## src/rtl/mem_access_ctrl.sv

```systemverilog
// Purpose: MEM-stage controller. Issues one data-memory request per memory op and returns a one-cycle result to MEM/WB. Optional build macro: MEM_ACCESS_TIMEOUT_EN (bounded WAIT with err_timeout).
// Latency: non-memory op 1 cycle; memory op 2 cycles minimum (REQ then RESP), plus one cycle per WAIT; misaligned op 1 cycle.
// Backpressure: stall holds upstream from the accept cycle through the last WAIT cycle; the memory paces completion through mem_done.
module mem_access_ctrl #(
    parameter int TIMEOUT_CYCLES = 16
) (
    input  logic        clk,
    input  logic        rst,
    input  logic        in_valid,
    input  logic [15:0] aluOutput_in,
    input  logic [15:0] B_in,
    input  logic        DMemEn_in,
    input  logic        DMemWrite_in,
    input  logic        DMemDump_in,
    input  logic        MemToReg_in,
    input  logic        RegWrite_in,
    input  logic [2:0]  WriteRegister_in,
    output logic [15:0] mem_addr,
    output logic [15:0] mem_wdata,
    output logic        mem_rd,
    output logic        mem_wr,
    output logic        mem_dump,
    input  logic        mem_done,
    input  logic [15:0] mem_rdata,
    output logic        stall,
    output logic        wb_valid,
    output logic [15:0] wb_data,
    output logic [2:0]  wb_reg,
    output logic        wb_regwrite,
    output logic        err_align,
    output logic        err_timeout,
    output logic        halted
);

    typedef enum logic [1:0] {S_IDLE, S_REQ, S_WAIT, S_RESP} state_t;

    state_t      state_q, state_d;
    logic [15:0] mem_addr_q, mem_addr_d;
    logic [15:0] mem_wdata_q, mem_wdata_d;
    logic        mem_rd_q, mem_rd_d;
    logic        mem_wr_q, mem_wr_d;
    logic        mem_dump_q, mem_dump_d;
    logic        cap_m2r_q, cap_m2r_d;
    logic        cap_rw_q, cap_rw_d;
    logic        cap_dump_q, cap_dump_d;
    logic [2:0]  cap_wreg_q, cap_wreg_d;
    logic        wb_valid_q, wb_valid_d;
    logic [15:0] wb_data_q, wb_data_d;
    logic [2:0]  wb_reg_q, wb_reg_d;
    logic        wb_regwrite_q, wb_regwrite_d;
    logic        err_align_q, err_align_d;
    logic        halted_q, halted_d;
    logic        stall_c;

`ifdef MEM_ACCESS_TIMEOUT_EN
    localparam int CW = $clog2(TIMEOUT_CYCLES + 1);
    // Value of the counter during the last WAIT cycle allowed before abort.
    localparam logic [CW-1:0] CNT_LAST = CW'(TIMEOUT_CYCLES - 1);
    logic [CW-1:0] wait_cnt_q, wait_cnt_d;
    logic          err_timeout_q, err_timeout_d;
`endif

    // Next-state, capture and result logic for the IDLE/REQ/WAIT/RESP sequencer.
    always_comb begin
        state_d       = state_q;
        mem_addr_d    = mem_addr_q;
        mem_wdata_d   = mem_wdata_q;
        mem_rd_d      = 1'b0;
        mem_wr_d      = 1'b0;
        mem_dump_d    = 1'b0;
        cap_m2r_d     = cap_m2r_q;
        cap_rw_d      = cap_rw_q;
        cap_dump_d    = cap_dump_q;
        cap_wreg_d    = cap_wreg_q;
        wb_valid_d    = 1'b0;
        wb_data_d     = wb_data_q;
        wb_reg_d      = wb_reg_q;
        wb_regwrite_d = wb_regwrite_q;
        err_align_d   = 1'b0;
        halted_d      = halted_q;
        stall_c       = 1'b0;
`ifdef MEM_ACCESS_TIMEOUT_EN
        wait_cnt_d    = wait_cnt_q;
        err_timeout_d = 1'b0;
`endif
        case (state_q)
            S_IDLE: begin
                // A halted core ignores the pipeline entirely.
                if (in_valid && !halted_q) begin
                    if (!DMemEn_in) begin
                        wb_valid_d    = 1'b1;
                        wb_data_d     = aluOutput_in;
                        wb_reg_d      = WriteRegister_in;
                        wb_regwrite_d = RegWrite_in;
                    end else begin
                        stall_c     = 1'b1;
                        mem_addr_d  = aluOutput_in;
                        mem_wdata_d = B_in;
                        cap_m2r_d   = MemToReg_in;
                        cap_rw_d    = RegWrite_in;
                        cap_dump_d  = DMemDump_in;
                        cap_wreg_d  = WriteRegister_in;
                        if (aluOutput_in[0]) begin
                            // Odd address: skip memory, report alignment error. No read data exists.
                            state_d       = S_RESP;
                            wb_valid_d    = 1'b1;
                            wb_data_d     = MemToReg_in ? 16'h0000 : aluOutput_in;
                            wb_reg_d      = WriteRegister_in;
                            wb_regwrite_d = 1'b0;
                            err_align_d   = 1'b1;
                            halted_d      = halted_q | DMemDump_in;
                        end else begin
                            state_d    = S_REQ;
                            mem_rd_d   = !DMemWrite_in;
                            mem_wr_d   = DMemWrite_in;
                            mem_dump_d = DMemDump_in;
`ifdef MEM_ACCESS_TIMEOUT_EN
                            wait_cnt_d = '0;
`endif
                        end
                    end
                end
            end
            S_REQ, S_WAIT: begin
                stall_c = 1'b1;
                if (mem_done) begin
                    // Completion wins over a coincident timeout.
                    state_d       = S_RESP;
                    wb_valid_d    = 1'b1;
                    wb_data_d     = cap_m2r_q ? mem_rdata : mem_addr_q;
                    wb_reg_d      = cap_wreg_q;
                    wb_regwrite_d = cap_rw_q;
                    halted_d      = halted_q | cap_dump_q;
                end else begin
                    state_d = S_WAIT;
`ifdef MEM_ACCESS_TIMEOUT_EN
                    if (state_q == S_WAIT) begin
                        if (wait_cnt_q == CNT_LAST) begin
                            state_d       = S_RESP;
                            wb_valid_d    = 1'b1;
                            wb_data_d     = 16'h0000;
                            wb_reg_d      = cap_wreg_q;
                            wb_regwrite_d = 1'b0;
                            err_timeout_d = 1'b1;
                            halted_d      = halted_q | cap_dump_q;
                        end else begin
                            wait_cnt_d = wait_cnt_q + 1'b1;
                        end
                    end
`endif
                end
            end
            S_RESP: begin
                state_d = S_IDLE;
            end
            default: begin
                state_d = S_IDLE;
            end
        endcase
    end

    // State and registered outputs; reset abandons any access in flight.
    always_ff @(posedge clk or negedge rst) begin
        if (!rst) begin
            state_q       <= S_IDLE;
            mem_addr_q    <= 16'h0000;
            mem_wdata_q   <= 16'h0000;
            mem_rd_q      <= 1'b0;
            mem_wr_q      <= 1'b0;
            mem_dump_q    <= 1'b0;
            cap_m2r_q     <= 1'b0;
            cap_rw_q      <= 1'b0;
            cap_dump_q    <= 1'b0;
            cap_wreg_q    <= 3'd0;
            wb_valid_q    <= 1'b0;
            wb_data_q     <= 16'h0000;
            wb_reg_q      <= 3'd0;
            wb_regwrite_q <= 1'b0;
            err_align_q   <= 1'b0;
            halted_q      <= 1'b0;
`ifdef MEM_ACCESS_TIMEOUT_EN
            wait_cnt_q    <= '0;
            err_timeout_q <= 1'b0;
`endif
        end else begin
            state_q       <= state_d;
            mem_addr_q    <= mem_addr_d;
            mem_wdata_q   <= mem_wdata_d;
            mem_rd_q      <= mem_rd_d;
            mem_wr_q      <= mem_wr_d;
            mem_dump_q    <= mem_dump_d;
            cap_m2r_q     <= cap_m2r_d;
            cap_rw_q      <= cap_rw_d;
            cap_dump_q    <= cap_dump_d;
            cap_wreg_q    <= cap_wreg_d;
            wb_valid_q    <= wb_valid_d;
            wb_data_q     <= wb_data_d;
            wb_reg_q      <= wb_reg_d;
            wb_regwrite_q <= wb_regwrite_d;
            err_align_q   <= err_align_d;
            halted_q      <= halted_d;
`ifdef MEM_ACCESS_TIMEOUT_EN
            wait_cnt_q    <= wait_cnt_d;
            err_timeout_q <= err_timeout_d;
`endif
        end
    end

    // Stall is combinational so the accept cycle freezes upstream; reset forces it low.
    assign stall       = rst & stall_c;
    assign mem_addr    = mem_addr_q;
    assign mem_wdata   = mem_wdata_q;
    assign mem_rd      = mem_rd_q;
    assign mem_wr      = mem_wr_q;
    assign mem_dump    = mem_dump_q;
    assign wb_valid    = wb_valid_q;
    assign wb_data     = wb_data_q;
    assign wb_reg      = wb_reg_q;
    assign wb_regwrite = wb_regwrite_q;
    assign err_align   = err_align_q;
    assign halted      = halted_q;
`ifdef MEM_ACCESS_TIMEOUT_EN
    assign err_timeout = err_timeout_q;
`else
    assign err_timeout = 1'b0;
`endif

endmodule

```

## config.mk

```make
export PLATFORM = ihp-sg13g2
export DESIGN_NAME = mem_access_ctrl
export DESIGN_NICKNAME = d
export VERILOG_FILES = /design/src/rtl/mem_access_ctrl.sv
export SDC_FILE = /design/constraint.sdc
export NUM_CORES = 1
export LEC_CHECK = 0
export BUFFER_PORTS_ARGS = -buffer_cell sg13g2_buf_2
export CORE_MARGIN = 20
export CORE_UTILIZATION = 44
export CTS_BUF_LIST = sg13g2_buf_2 sg13g2_buf_4 sg13g2_buf_8
export DETAILED_ROUTE_END_ITERATION = 6
export PLACE_DENSITY = 0.72
export SYNTH_ARGS = -nofsm -noshare
export SYNTH_HDL_FRONTEND = slang
export SYNTH_SLANG_ARGS = --single-unit
```

## constraint.sdc

```tcl
create_clock -name clk -period 1.6 [get_ports clk]
set_clock_uncertainty 0.15 [all_clocks]
set_input_delay 0.08 -clock clk [delete_from_list [all_inputs] [get_ports clk]]
set_output_delay 0.08 -clock clk [all_outputs]
set_load 0.1 [all_outputs]
```

# Word-level counts from Yosys, hierarchy flattened
# Index checks and enable logic that the tools add are counted.
[classes]
mux = 50
n_eq_ne = 8
n_reduce_logical = 10
bitwise = 3
[ops]
columns = ["op", "count"]
rows = [
  ["16-bit two-way mux", 6],
  ["16-bit case mux with 2 select lines", 1],
  ["1-bit two-way mux", 30],
  ["3-bit two-way mux", 4],
  ["2-bit inequality test (second input constant)", 4],
  ["1-bit case mux with 2 select lines", 4],
  ["2-bit two-way mux", 3],
  ["2-bit case mux with 3 select lines", 1],
  ["3-bit case mux with 2 select lines", 1],
  ["5-bit AND reduction", 1],
  ["2-bit equality test (second input constant)", 2],
  ["4-bit AND reduction", 1],
  ["3-bit inequality test (second input constant)", 1],
  ["3-bit AND reduction", 1],
  ["2-bit by 1-bit equality test with 1-bit output (second input constant)", 1],
  ["1-bit logical NOT", 2],
  ["2-bit logical NOT", 1],
  ["1-bit bitwise OR", 2],
  ["2-bit AND reduction", 1],
  ["2-bit nonzero test", 1],
  ["2-bit OR reduction", 1],
  ["1-bit AND", 1],
  ["1-bit logical AND", 1],
]
[totals]
wordCells = 87
inputBits = 60
output_inout_bits = 60
ff_bits = 66

# Logic depth before layout (Yosys ltp)
[depth]
ltp_word = 5
depth_mapped = 7
depth_no_buf = 4

# Least setup slack after synthesis
# No wires, ideal clock.
[synth_timing]
path_kind = "reg-to-output"
start = "reg halted_q (netlist: halted)"
end = "out stall"
required_ps = 1370
stages_incl_launch_ff = 3
t_arrival_ps = 1280
setup_slack_ps = 90
path_cell_list = "dfrbpq_1 -> nand3b_1 -> a21oi_1"
[synth_between]
elab_chain_cells = 5
[synth_lines]
columns = ["item", "line", "rtl"]
rows = [
  ["from (decl)", "52", "logic halted_q, halted_d;"],
  ["from (signal assigned)", "201", "halted_q <= halted_d;"],
  ["1-bit logical NOT", "89", "if (in_valid && !halted_q) begin"],
  ["1-bit logical AND", "89", ""],
  ["1-bit two-way mux", "89", ""],
  ["1-bit case mux with 2 select lines", "86", "case (state_q)"],
  ["1-bit AND", "210", "assign stall = rst & stall_c;"],
  ["to (decl)", "25", "output logic stall,"],
]
# Every way passes these cells.

# Final worst setup path
[layout_timing]
start = "reg halted_q (netlist: halted)"
end = "reg mem_rd_q (netlist: mem_rd)"
[layout_between]
elab_chain_cells = 4
[layout_lines]
columns = ["item", "line", "rtl"]
rows = [
  ["1-bit logical NOT", "89", ""],
  ["1-bit logical AND", "89", ""],
  ["1-bit two-way mux", "89", ""],
  ["1-bit two-way mux", "86", ""],
  ["named net mem_rd_d", "40", "logic mem_rd_q, mem_rd_d;"],
  ["to (signal assigned)", "189", "mem_rd_q <= mem_rd_d;"],
  ["to (decl)", "40", ""],
]
# The timed path passes the listed nets, and every way through them passes these cells.
# A chain may end at the register's enable or synchronous reset.

==> summary.md <==
| Metric | Value |
|---|---|
| Outcome | `finished, violations left` |
| Failing checks | `max-fanout violations` |
| Port Buffers | `118` |
| Worst path required time | `1.66 ns` |
| Yosys warns | `1` |
| CTS root buf | `buf_4` |
| Syn Std Cell Area | `5770 um^2` |
| Share of the synthesized area in the top cell type | `0.561` |
| Crit. End Element | `flop` |
| CP arrival | `1.56 ns` |
| Unique masters post-synth | `27` |
| Seq cells post-synth | `66` |
| Static Leak | `336 nW` |
| Global placement routability congestion | `0.545` |
| RSZ-0062 raised after global routing | `false` |
| Num CTS Buffers | `17` |
| Syn_area_per_cell | `20.2 um^2` |
| Critical path launch point type | `flop` |
| WHS | `0.0110 ns` |
| Multi-input gate area | `2330 um^2` |
| ANT cells | `0` |
| Leading area contributor after synthesis | `dfrbpq_1` |
| Synth-to-layout area growth | `45.6%` |
| Antenna violation net count after detailed routing | `0` |
| Syn Nets | `346` |
| Peak supply drop | `approximately 11 mV` |
| Via Count | `2881` |
| Htree depth | `4` |
| GR Overflow Total | `0` |
| # fillers | `573` |
| Fin crit share | `0.939` |
| Drc violations | `0` |
| Area contributors post-synth | `dfrbpq_1 56%, mux2_1 16%, nand3b_1 3.5%, and3_1 3.3%, nor2_1 2.9%` |
| Worst slew pin tran | `0.329 ns` |
| Placed instance count | `425` |
| FF-to-FF End | `mem_rd` |
| Drt wl/cell | `27.9 um` |
| Global-route wire length before repair | `21700 um` |
| Vias in the first global route | `3079` |
| Fin. max-slew vios | `0` |
| Share of layout cells above drive strength 1 | `0.280` |
| Highest clock rate | `666 MHz` |
| Storage element area | `3230 um^2` |
| Setup slack, reg-to-reg | `0.1 ns` |
| Worst Hold Class | `in2reg` |
| WL final | `between 10000 and 15000 um` |
| Pwr dens | `about 1100 nW/um^2` |
| DIE WIDTH | `154 um` |
| Pin count of the biggest net entering global routing | `17` |
| Vias per cell | `between 5 and 6` |
| Hold path endpoint | `wb_data[10]` |
| Hold Violations, Final | `0` |
| Worst hold stages | `5` |
| # setup viols final | `0` |
| Worst reg2reg path depth | `6` |
| Number of antenna violations at the first check in global routing | `0` |
| Max-cap violations | `0` |
| Tapcell count | `0` |
| Die Height | `154 um` |
| Max-fanout violation count | `1` |
| Syn Inst Count | `about 290` |
| CTS Sinks | `between 60 and 70` |
| Initial Util | `0.461` |
| Dpl ws | `0.216 ns` |
| Final WS setup | `about 0.1 ns` |
| Finished Layout Cells | `515` |
| Reg2reg start | `halted` |
| Latest clock arrival within the worst-skew pair | `around 0.33 ns` |
| Slew HR | `0.869` |
| TritonCTS clock tree | `built` |
| Crit Path Max Fanout | `7` |
| Final Critical Period | `1.50 ns` |
| 1st-pass router iterations | `4` |
| Clock transition at path regs | `0.03 ns` |
| Setup TNS | `0 ns` |
| Min-delay src | `mem_rdata[10]` |
| Part of the Yosys area used for sequential elements | `0.561` |
| I/O pin cnt | `120` |
| Rows | `29` |
| HPWL Detailed | `10400 um` |
| Core Region | `12500 um^2` |
| Final core utilization | `0.671` |
| Nets | `approximately 560` |
| Die ar. | `23900 um^2` |
| Total track usage | `0.0827` |
| Crit Path Class | `reg2reg` |
| Deepest clock path buffer count | `2` |
| Initial DRC Count | `142` |
power breakdown:
group / switching (W) / total, W / internal [W]
combinational: 0.00329 / 0.00461 / 0.00132
sequential: 0.000313 / 0.00363 / 0.00332
clock: 0.000486 / 0.00126 / 0.000779
through the flow:
stage                     cell area (um^2)  total power, W
after CTS                             8400         0.00954
after global routing                  8400         0.00989
after detailed placement              6960         0.00815
after floorplan                       5770         0.00722
after global placement                6960         0.00810
final                                 8400         0.00951
synth_stat cells, drive strengths merged:
cell type  instances
nand3b            16
tielo              1
nand3              2
a22oi              1
a221oi             2
mux2              52
o21ai             18
and3              15
xor2               1
a21o               3
nor2b              2
nor3              11
xnor2              1
and2               5
a21oi             17
or2                1
nand2             21
buf               20
nor2              24
inv                3
nand2b             4
dfrbpq            66
layout by cell type, fill, tap and decap left out:
master,n
nor2_1,23
buf_8,16
nand3_1,2
and2_1,5
or2_1,1
buf_2,124
nand2_1,20
inv_1,17
a21oi_1,17
a221oi_1,2
o21ai_1,18
nand2b_1,4
mux2_1,52
buf_1,35
nor3_2,1
nor2_2,1
nand2_2,1
xor2_1,1
and3_1,15
nor3_1,10
a21o_1,3
nand3b_1,16
a22oi_1,1
buf_4,1
tielo,1
xnor2_1,1
nor2b_1,2
dfrbpq_1,66
dlygate4sd3_1,59
final cells by class:
cell class                 count  share of cell area
sequential                    66               0.385
clock inverter                14             0.00908
timing repair buffer         218               0.279
inverter                       3             0.00194
multi-input combinational    196               0.277
tie                            1            0.000864
clock buffer                  17              0.0467
worst max-delay path, stage by stage (launching register included):
cell	delay, ns
dfrbpq_1	0.20
nand3b_1	0.19
nor3_2	0.12
buf_2	0.14
and2_1	0.13
nor2b_1	0.10
dlygate4sd3_1	0.36
worst max-delay path by stage:
stage	start	end	slack (ns)	cells after the start
2_1_floorplan	halted	stall	0.09	2
3_3_place_gp	state_q[0]	wb_data[4]	0.24	5
3_5_place_dp	state_q[0]	wb_data[4]	0.22	5
4_1_cts	halted	mem_rd	0.05	6
5_1_grt	halted	mem_rd	0.02	6
6_report	halted	mem_rd	0.1	6
metal layers:
layer / share of wire / track usage / routed length, um
Metal3: 0.43 / 0.123 / 6110
Metal5: 0 / 0 / 0
Metal4: 0.028 / 0.000579 / 409
Metal2: 0.55 / 0.219 / 7830
logic make-up after synthesis:
| logic type | after synthesis | share of synthesized area |
|---|---|---|
| AND/OR/NAND/NOR | 101 | 0.167 |
| flip-flops | 66 | 0.561 |
| multiplexers | 52 | 0.164 |
| AO/OA/AOI/OAI | 41 | 0.0686 |
| buffers and inverters | 23 | 0.0343 |
| XOR/XNOR | 2 | 0.00503 |
| other | 1 | 0.00126 |
repair_timing:
action	in CTS	in global routing
hold endpoints to repair	69	0
resized for setup	0	1
endpoints found under the setup margin	0	1
setup buffers	0	0
hold buffers	59	0
Power figures use the tool's default switching activity.
